==> src/rtl/tt_eval_seq.sv <==
// Runtime-loadable N-input truth-table evaluator with valid/ready handshake.
// The table streams in MSB first through a shadow register and commits atomically on the last bit.
module tt_eval_seq #(
  parameter int unsigned          N_IN       = 3,
  parameter logic [(1<<N_IN)-1:0] TT_INIT    = '0,
  parameter bit                   INIT_VALID = 1'b0,
  parameter int unsigned          CNT_W      = 16
) (
  input  logic             clk,
  input  logic             rst_n,
  input  logic             cfg_start,
  input  logic             cfg_valid,
  input  logic             cfg_bit,
  output logic             cfg_done,
  output logic             cfg_busy,
  input  logic             in_valid,
  output logic             in_ready,
  input  logic [N_IN-1:0]  in_data,
  output logic             out_valid,
  input  logic             out_ready,
  output logic             out_bit,
  output logic [CNT_W-1:0] eval_cnt
);

  // state    | meaning
  // ST_UNCFG | no usable table yet; inputs are refused
  // ST_LOAD  | table bits are shifting into the shadow register
  // ST_RUN   | active table valid; vectors are evaluated
  typedef enum logic [1:0] {
    ST_UNCFG = 2'd0,
    ST_LOAD  = 2'd1,
    ST_RUN   = 2'd2
  } state_t;

  localparam int unsigned TT_W      = 1 << N_IN;
  localparam state_t      RST_STATE = INIT_VALID ? ST_RUN : ST_UNCFG;

  state_t            state_q, state_d;
  logic [TT_W-1:0]   shadow_q, shadow_d;
  logic [TT_W-1:0]   table_q, table_d;
  logic [N_IN-1:0]   bit_cnt_q, bit_cnt_d;
  logic              cfg_done_q;
  logic              out_valid_q, out_valid_d;
  logic              out_bit_q, out_bit_d;
  logic [CNT_W-1:0]  eval_cnt_q, eval_cnt_d;

  logic              cfg_take;
  logic              commit;
  logic              accept;
  logic              handshake;
  logic [N_IN-1:0]   tt_idx;

  // cfg_start has priority over a coincident config bit
  assign cfg_take  = (state_q == ST_LOAD) && cfg_valid && !cfg_start;
  // The counter covers exactly TT_W bits, so all-ones marks the final bit
  assign commit    = cfg_take && (&bit_cnt_q);
  assign accept    = in_valid && in_ready;
  assign handshake = out_valid_q && out_ready;
  // Row 0 sits at the table MSB, so bit index TT_W-1-r equals the inverted row number
  assign tt_idx    = ~in_data;

  always_ff @(posedge clk or negedge rst_n) begin
    if (!rst_n) begin
      state_q <= RST_STATE;
    end else begin
      state_q <= state_d;
    end
  end

  always_comb begin
    state_d = state_q;
    unique case (state_q)
      ST_UNCFG: if (cfg_start) state_d = ST_LOAD;
      ST_LOAD:  if (commit)    state_d = ST_RUN;
      ST_RUN:   if (cfg_start) state_d = ST_LOAD;
      default:                 state_d = RST_STATE;
    endcase
  end

  always_comb begin
    cfg_busy = (state_q == ST_LOAD);
    in_ready = (state_q == ST_RUN) && (!out_valid_q || out_ready);
  end

  always_comb begin
    shadow_d  = shadow_q;
    bit_cnt_d = bit_cnt_q;
    table_d   = table_q;
    if (cfg_start) begin
      shadow_d  = '0;
      bit_cnt_d = '0;
    end else if (cfg_take) begin
      shadow_d  = {shadow_q[TT_W-2:0], cfg_bit};
      bit_cnt_d = bit_cnt_q + 1'b1;
      if (commit) begin
        table_d = {shadow_q[TT_W-2:0], cfg_bit};
      end
    end
  end

  // A held result keeps its value even if a new table commits underneath it
  always_comb begin
    out_valid_d = out_valid_q;
    out_bit_d   = out_bit_q;
    if (accept) begin
      out_valid_d = 1'b1;
      out_bit_d   = table_q[tt_idx];
    end else if (handshake) begin
      out_valid_d = 1'b0;
    end
  end

  always_comb begin
    eval_cnt_d = eval_cnt_q;
    if (commit) begin
      eval_cnt_d = '0;
    end else if (handshake && (eval_cnt_q != {CNT_W{1'b1}})) begin
      eval_cnt_d = eval_cnt_q + 1'b1;
    end
  end

  always_ff @(posedge clk or negedge rst_n) begin
    if (!rst_n) begin
      shadow_q    <= '0;
      bit_cnt_q   <= '0;
      table_q     <= TT_INIT;
      cfg_done_q  <= 1'b0;
      out_valid_q <= 1'b0;
      out_bit_q   <= 1'b0;
      eval_cnt_q  <= '0;
    end else begin
      shadow_q    <= shadow_d;
      bit_cnt_q   <= bit_cnt_d;
      table_q     <= table_d;
      cfg_done_q  <= commit;
      out_valid_q <= out_valid_d;
      out_bit_q   <= out_bit_d;
      eval_cnt_q  <= eval_cnt_d;
    end
  end

  assign cfg_done  = cfg_done_q;
  assign out_valid = out_valid_q;
  assign out_bit   = out_bit_q;
  assign eval_cnt  = eval_cnt_q;

endmodule

==> config.mk <==
export PLATFORM = asap7
export DESIGN_NAME = tt_eval_seq
export DESIGN_NICKNAME = d
export VERILOG_FILES = /design/src/rtl/tt_eval_seq.sv
export SDC_FILE = /design/constraint.sdc
export NUM_CORES = 1
export LEC_CHECK = 0
export ABC_CLOCK_PERIOD_IN_PS = 530
export BUFFER_PORTS_ARGS = -buffer_cell BUFx2_ASAP7_75t_R
export CAP_MARGIN = 20
export CELL_PAD_IN_SITES_DETAIL_PLACEMENT = 1
export CELL_PAD_IN_SITES_GLOBAL_PLACEMENT = 2
export CORE_ASPECT_RATIO = 0.7
export CORE_MARGIN = 1
export CORE_UTILIZATION = 43
export CORNER = BC
export DETAILED_ROUTE_END_ITERATION = 8
export PLACE_DENSITY_LB_ADDON = 0.1
export SLEW_MARGIN = 10
export SYNTH_ARGS = -nofsm -noshare
export SYNTH_HDL_FRONTEND = slang
export SYNTH_SLANG_ARGS = --single-unit
==> constraint.sdc <==
# times in ps, capacitances in fF
create_clock -name clk -period 530 [get_ports clk]
set_input_delay 26.5 -clock clk [delete_from_list [all_inputs] [get_ports clk]]
set_output_delay 26.5 -clock clk [all_outputs]
set_load 0.5 [all_outputs]
-- Yosys cells after proc, flatten, opt, wreduce, memory -nomap -nowiden
Cells that the tools add are included.
- register bits: 39
- logic and storage cells: 49
- output and inout port bits: 21
- input port bits: 10
- muxes and demuxes: 13
- reductions and logical operators: 18
- $add $sub $neg: 2
- $lt $le $gt $ge: 1
- bitwise operators: 2
- eq/ne operators: 5
- operators by type and width (cell ; count):
    two-way mux 16 bit ; 2
    adder 16 x 1 -> 16 bit, second input constant ; 1
    != test 16 bit, second input constant ; 1
    two-way mux 7 bit ; 2
    logical AND 1 bit ; 7
    two-way mux 3 bit ; 2
    AND reduction 3 bit ; 2
    nonzero test 2 bit ; 3
    less-than comparator 3 x 4 -> 1 bit, second input constant ; 1
    two-way mux 2 bit ; 2
    != test 2 x 1 -> 1 bit, second input constant ; 2
    case mux 2 bit (2 select lines) ; 1
    adder 3 x 1 -> 3 bit, second input constant ; 1
    binary-select mux 1 bit (select 3 bit) ; 1
    two-way mux 1 bit ; 3
    NOT 3 bit ; 1
    == test 2 x 1 -> 1 bit, second input constant ; 1
    == test 2 bit, second input constant ; 1
    logical NOT 1 bit ; 2
    logical NOT 2 bit ; 1
    AND reduction 2 bit ; 1
    OR reduction 2 bit ; 1
    logical OR 1 bit ; 1
    NOT 1 bit ; 1

-- Longest topological paths before layout
Gate-level depths: netlist of the first run.
- depth in word-level cells: 6
- gate-level depth with buffers: 7
- depth with buffers taken out: 4

-- Worst setup path before layout of the first run
Ideal clock, no wire load.
- path kind: reg2reg
- from: register eval_cnt_q[7] (netlist: eval_cnt[7])
- to: register eval_cnt_q[13] (netlist: eval_cnt[13])
- path buffers: 3
- library setup time: 14.8 ps
- clock period less this slack: 205.4 ps
- data required time: 515.2 ps
- setup slack: 324.6 ps
- data arrival time: 190.7 ps
- cell stages (with the launch flop): 8
- path through: DFFASRHQNx1 > OR5x1 > BUFx3 > OR4x1 > BUFx6f > BUFx12f > NAND3x2 > AND3x2
- word-level cells in the longest chain between the ends: 3
- elaborated cells between the ends (all ways): 6
- those cells by class: 1 x add/sub; 1 x eq/ne; 2 x mux; 2 x reduce/logical
- ends and longest elaborated chain (element ; RTL line ; RTL):
    start, declared ; 45 ; logic [CNT_W-1:0] eval_cnt_q, eval_cnt_d;
    start signal, assigned ; 138 ; eval_cnt_q <= eval_cnt_d;
    adder 16 x 1 -> 16 bit / != test 16 bit (equally long branches) ; 118, 117 ;
    two-way mux 16 bit / logical AND 1 bit (equally long branches) ; 117 ; end else if (handshake && (eval_cnt_q != {CNT_W{1'b1}})) begin
    two-way mux 16 bit / nonzero test 2 bit (equally long branches) ; - ;
Parallel ways exist; a longest one is shown, timed or not. The select of a mux whose other input is x is not followed.
A chain may end at the register's enable or synchronous reset.

-- Worst setup path after layout of the first run
- from: register eval_cnt_q[7] (netlist: eval_cnt[7])
- to: register eval_cnt_q[14] (netlist: eval_cnt[14])
The elaborated chain is that of the path after synthesis.

==> flow_metrics.tcl, run 1 <==
set metrics [dict create \
    synth_top_cell_area_share 0.456 \
    setup_ws_ps 240 \
    cp-end-kind "flip-flop" \
    fin_skew_ps 3.66 \
    grt_pass1_vias 2107 \
    fill_cells 500 \
    drive_gt1_frac 0.276 \
    cellPowerDensity_nw_per_um2 4930 \
    yosysWarnings 1 \
    ys_top_cells_by_area "DFFASRHQNx1 (46%), AO31x2 (4.3%), INVx1 (4.3%), AO21x1 (3.5%), AND3x1 (3.2%)" \
    drt_first_pass_iters 2 \
    nets 288 \
    dieArea_um2 115 \
    yosysSeqAreaShare 0.456 \
    yosysTopAreaCell "DFFASRHQNx1" \
    cts_htree_levels 2 \
    synthCells 214 \
    route.detailed.drc 0 \
    grt_pass1_wl_um 986 \
    rows 26 \
    die_h_um 9.26 \
    hp-class "in -> async" \
    final.period_utilization 0.547 \
    setup_violations 0 \
    reg2reg_to "eval_cnt[14]" \
    hold_viol_final 0 \
    vdd_drop_max_mv 1.54 \
    dr_total_vias 2191 \
    drv_cap 0 \
    routabilityCongestion 0.531 \
    place_ws_ps 244 \
    clk_pin_slew_worst_paths_ps 27 \
    io_buffers 30 \
    clk_path_buf_depth 2 \
    outcome "complete, no violations" \
    worst_pin_slew_ps 199 \
    fin_hold_ws_ps 2.31 \
    critPathMaxFanout 25 \
    via_per_inst 6.62 \
    slew_violations 0 \
    fmax_mhz 3450 \
    grt_max_degree 40 \
    p_leak_uw 0.0179 \
    dp_cells 321 \
    antenna_cells 0 \
    cts_tree "done" \
    syn_to_final_growth_pct 15.2 \
    crit_type "reg -> reg" \
    ant_nets 0 \
    drt-total-wl_um 600 \
    fin_crit_ps 290 \
    setup_tns_ps 0 \
    die_w_um 12.4 \
    core-area_um2 72.4 \
    io_pins 31 \
    grt_overflow 0 \
    gr-usage-all-layers 0.0667 \
    reg2reg_depth 4 \
    hpwl_um 451 \
    cp.required_ps 557 \
    yosys.cell_types.count 34 \
    insertion_delay_ps 39 \
    worstSetupStartpointType "flip-flop" \
    cts_num_sinks 39 \
    ff2ff_setup_slack_ps 240 \
    rsz0062_at_grt "no" \
    timing.rr.start "eval_cnt[7]" \
    fin_cells 331 \
    arrival_ps 317 \
    slew_headroom 0.377 \
    cts_root_buf "BUFx2" \
    start_util 0.448 \
    drt_iter0_markers 56 \
    avgSynthCellArea_um2 0.151 \
    wl_per_cell_um 1.81 \
    syn-cell-area_um2 32.4 \
    synth_seq_cells 39 \
    p_total_uw 184 \
    cts_buffers 5 \
]
[how the worst max path moves through the flow]
stage,slack [ps],from,endpoint,cells past startpoint
2_1_floorplan,325,eval_cnt[7],eval_cnt[13],7
3_3_place_gp,247,eval_cnt[7],eval_cnt[14],4
3_5_place_dp,244,eval_cnt[7],eval_cnt[14],4
4_1_cts,241,eval_cnt[7],eval_cnt[14],4
5_1_grt,231,eval_cnt[7],eval_cnt[14],4
6_report,240,eval_cnt[7],eval_cnt[14],4
[critical path, cell delays in order (launching register included)]
cell and delay (ps):
DFFASRHQNx1 54, OR5x1 50, OR4x1 101, NAND3x2 42, OA211x2 25
[repair_timing]
item                                    CTS  global route
hold buffers                              2             0
resized for setup                         0             0
endpoints found under the setup margin    0             0
endpoints found under the hold margin     3             0
setup buffers                             0             0
[per-layer routing]
layer,vias to the layer above,wire (µm),global-route usage
M1,831,-,-
M2,1240,278,0.176
M3,101,254,0.114
M4,19,53,0.0250
M5,0,13,0.0152
M6,0,0,0
M7,-,0,0
[power by group]
part           switching, µW  internal, µW
sequential              6.02          79.5
combinational           15.5          11.3
clock                   36.6          35.0
total                   58.1           126
[sequential cells by signal, indices dropped and copies added, names as in the netlist]
signal,flops
shadow_q,7
bit_cnt_q,3
table_q,8
cfg_done,1
state_q,2
out_bit,1
out_valid,1
eval_cnt,16
[Yosys cell counts]
library cell / n
AO33x2: 1
AND3x1: 12
AO22x1: 1
OR4x1: 5
XNOR2x2: 1
AND5x1: 7
BUFx12f: 2
BUFx2: 7
OR5x1: 2
AND4x1: 5
AND2x2: 9
OA21x2: 4
AO31x2: 6
NOR3x1: 5
OR2x2: 1
OA211x2: 6
TIEHIx1: 1
AOI21x1: 8
DFFASRHQNx1: 39
INVx2: 1
OR4x2: 1
OR3x1: 4
AO21x1: 13
AOI211x1: 1
NAND3x2: 2
BUFx3: 3
BUFx6f: 1
NAND3x1: 3
INVx1: 32
NOR2x1: 8
NAND2x1: 11
AND3x2: 5
OAI21x1: 1
OAI22x1: 6
[through the flow]
| stage | utilization | area [µm²] |
|---|---|---|
| 2_1_floorplan | - | 34.1 |
| 3_3_place_gp | 0.502 | 36.3 |
| 3_5_place_dp | 0.502 | 36.3 |
| 4_1_cts | 0.516 | 37.3 |
| 5_1_grt | 0.516 | 37.3 |
| 6_report | 0.516 | 37.3 |
[placed cells by master (no fill, tap or decap), types with 2 or more instances in the layout]
cell type	Yosys	layout
NOR2x1	8	8
AND5x1	7	7
OA21x2	4	4
AND3x1	12	12
AOI21x1	8	8
BUFx2	7	37
OA211x2	6	6
NOR3x1	5	5
NAND3x1	3	3
OR3x1	4	4
OR4x1	5	5
AND4x1	5	5
TIEHIx1	1	39
OR5x1	2	2
AO21x1	13	13
NAND3x2	2	2
AND3x2	5	5
AO31x2	6	6
NAND2x1	11	11
INVx1	32	32
OAI22x1	6	6
DFFASRHQNx1	39	39
AND2x2	9	9
[layout make-up]
| cell class | count | area [µm²] | share of cell area |
|---|---|---|---|
| clock buffer | 7 | 0.773 | 0.0207 |
| clock inverter | 1 | 0.0729 | 0.00195 |
| inverter | 33 | 1.46 | 0.0391 |
| multi-input combinational | 128 | 14.7 | 0.393 |
| sequential | 39 | 14.8 | 0.396 |
| tap | 52 | 1.52 | 0.0406 |
| tie | 39 | 1.71 | 0.0457 |
| timing repair buffer | 32 | 2.33 | 0.0625 |
[logic make-up (layout without fill, tap and decap cells)]
group / after synthesis / in the layout / share of synthesized area
other cells: 1 / 39 / 0.00135
compound gates: 47 / 47 / 0.186
buf+inv: 46 / 73 / 0.0895
simple gates: 80 / 80 / 0.262
flops: 39 / 39 / 0.456
xor+xnor: 1 / 1 / 0.00495
Note: power is estimated with default switching activity, not from simulation.
==> run 2: changes to the inputs <==
--- a/config.mk
+++ b/config.mk
@@ -5,14 +5,14 @@
 export SDC_FILE = /design/constraint.sdc
 export NUM_CORES = 1
 export LEC_CHECK = 0
-export ABC_CLOCK_PERIOD_IN_PS = 530
+export ABC_CLOCK_PERIOD_IN_PS = 270
 export BUFFER_PORTS_ARGS = -buffer_cell BUFx2_ASAP7_75t_R
 export CAP_MARGIN = 20
 export CELL_PAD_IN_SITES_DETAIL_PLACEMENT = 1
 export CELL_PAD_IN_SITES_GLOBAL_PLACEMENT = 2
 export CORE_ASPECT_RATIO = 0.7
 export CORE_MARGIN = 1
-export CORE_UTILIZATION = 43
+export CORE_UTILIZATION = 40
 export CORNER = BC
 export DETAILED_ROUTE_END_ITERATION = 8
 export PLACE_DENSITY_LB_ADDON = 0.1
==> constraint.sdc (replaced) <==
# times in ps, capacitances in fF
create_clock -name clk -period 270 [get_ports clk]
set_input_delay 13.5 -clock clk [delete_from_list [all_inputs] [get_ports clk]]
set_output_delay 13.5 -clock clk [all_outputs]
set_load 0.5 [all_outputs]
==> flow_metrics.tcl, run 2 (synthesized netlist as in run 1, its figures left out) <==
set metrics [dict create \
    drive_gt1_frac 0.294 \
    cp-end-kind "flip-flop" \
    cts_buffers 5 \
    comb_power_share 0.145 \
    slew_violations 0 \
    setup_tns_ps 0 \
    die_h_um 9.53 \
    crit_family "simple AND/OR/NAND/NOR gates" \
    slew_headroom 0.596 \
    via_per_inst 6.62 \
    routabilityCongestion 0.539 \
    fill_cells 519 \
    clk_path_buf_depth 2 \
    crit_type "reg -> reg" \
    fmax_mhz 4590 \
    cp_num_buf_inv 1 \
    gr-usage-all-layers 0.0683 \
    grt_pass1_vias 2109 \
    core-area_um2 77.9 \
    dp_cells 327 \
    dpl_cell_area_um2 36.7 \
    critPathMaxFanout 9 \
    p_leak_uw 0.0187 \
    antenna_cells 0 \
    drv_cap 0 \
    drt_first_pass_iters 3 \
    rows 27 \
    fin_crit_ps 218 \
    drt-total-wl_um 645 \
    hold_viol_final 0 \
    die_w_um 12.8 \
    internal_power_uw 257 \
    swShare 0.318 \
    cp_cell_sequence "OR5x1, OR4x1, BUFx3, NAND3x2, AND3x2" \
    io_pins 31 \
    grt_pass1_wl_mm 1.05 \
    route.detailed.drc 0 \
    hpwl_um 474 \
    start_util 0.416 \
    cts_tree "done" \
    worst_pin_slew_ps 129 \
    setup_violations 0 \
    critPathMaxStageDelay_ps 52 \
    grt_overflow 0 \
    nets 295 \
    outcome "complete, no violations" \
    cp.required_ps 299 \
    arrival_ps 247 \
    syn_to_final_growth_pct 17.3 \
    layout_common_cells "DFFASRHQNx1 (39), TIEHIx1 (39), BUFx2 (36), INVx1 (32), AO21x1 (13)" \
    largest_register_ffs 16 \
    ant_nets 0 \
    dieArea_um2 122 \
    clock_power_share 0.407 \
    cts_setup_buffers 0 \
    cts_num_sinks 39 \
    fin_cells 340 \
    rsz0062_at_grt "no" \
    power_frac_seq 0.448 \
    cts_root_buf "BUFx4" \
    p_sw_uw 120 \
    drt_iter0_markers 75 \
    wl_per_cell_um 1.90 \
    hp-class "in -> reg" \
    fin_skew_ps 2.59 \
    io_buffers 30 \
    crit_slowest_cell "DFFASRHQNx1" \
    dr_total_vias 2252 \
    vdd_drop_max_mv 3.01 \
    multi_input_area_um2 14.7 \
    seq_area_um2 14.8 \
    grt_max_degree 40 \
    cts_htree_levels 2 \
    cellPowerDensity_nw_per_um2 9900 \
    final.period_utilization 0.808 \
    finish.instance_area_um2 38.0 \
    worstSetupStartpointType "flip-flop" \
    insertion_delay_ps 42 \
    clk_pin_slew_worst_paths_ps 18 \
]
-- run 2: timing repair --
action | 4_1_cts | 5_1_grt
hold buffers | 5 | 0
gates resized for setup | 0 | 0
hold endpoints to repair | 32 | 0
-- run 2: cell type report --
| type | instances | area share |
|---|---|---|
| clock buffers | 7 | 0.0215 |
| clock inverters | 1 | 0.00230 |
| inverters | 33 | 0.0384 |
| multi-input cells | 128 | 0.386 |
| flip-flops and latches | 39 | 0.389 |
| well taps | 54 | 0.0414 |
| tie cells | 39 | 0.0449 |
| repair buffers | 39 | 0.0763 |
-- run 2: worst register-to-register path: cells and delay by family (launching register included) --
family	cells	stage delay [ps]
flip-flops	1	52
AND/OR/NAND/NOR	4	129
buffers and inverters	1	25
-- run 2: final timing paths --
kind / start / end / slack (ps) / cells after the start
setup reg to reg: eval_cnt[7] / eval_cnt[13] / 52 / 5
max in group asynchronous: rst_n / eval_cnt[9] / 239 / 2
hold / removal: cfg_start / state_q[0] / 2 / 3
min in group asynchronous: rst_n / state_q[1] / 3 / 2
hold reg to reg: shadow_q[6] / shadow_q[6] / 43 / 1
setup / recovery: eval_cnt[7] / eval_cnt[13] / 52 / 5
-- run 2: per-stage QoR --
| stage | total power [µW] | setup slack (ps) | hold WS, ps | util |
|---|---|---|---|---|
| detailed placement | 226 | 56.2 | 28.2 | 0.471 |
| global placement | 226 | 58.7 | 28.4 | 0.471 |
| global route | 390 | 45.7 | 1.01 | 0.488 |
| finish | 376 | 52.0 | 1.61 | 0.488 |
| CTS | 379 | 54.2 | 0.837 | 0.488 |
| floorplan | 212 | 64.6 | -3.40 | - |
-- run 2: power groups by stage --
stage / Sequential (µW) / Combinational [µW] / Clock [µW]
finish: 169 / 54.7 / 153
global route: 169 / 58.0 / 163
floorplan: 171 / 41.3 / 0
global placement: 173 / 53.0 / 0
detailed placement: 173 / 53.3 / 0
CTS: 168 / 54.9 / 156
-- run 2: routing by layer --
layer  GRT usage  wire length [µm]  share of wire
M2         0.181               312           0.48
M3         0.116               278           0.43
M4        0.0209                37          0.057
M5        0.0168                15          0.023
M6             0                 0              0
M7             0                 0              0
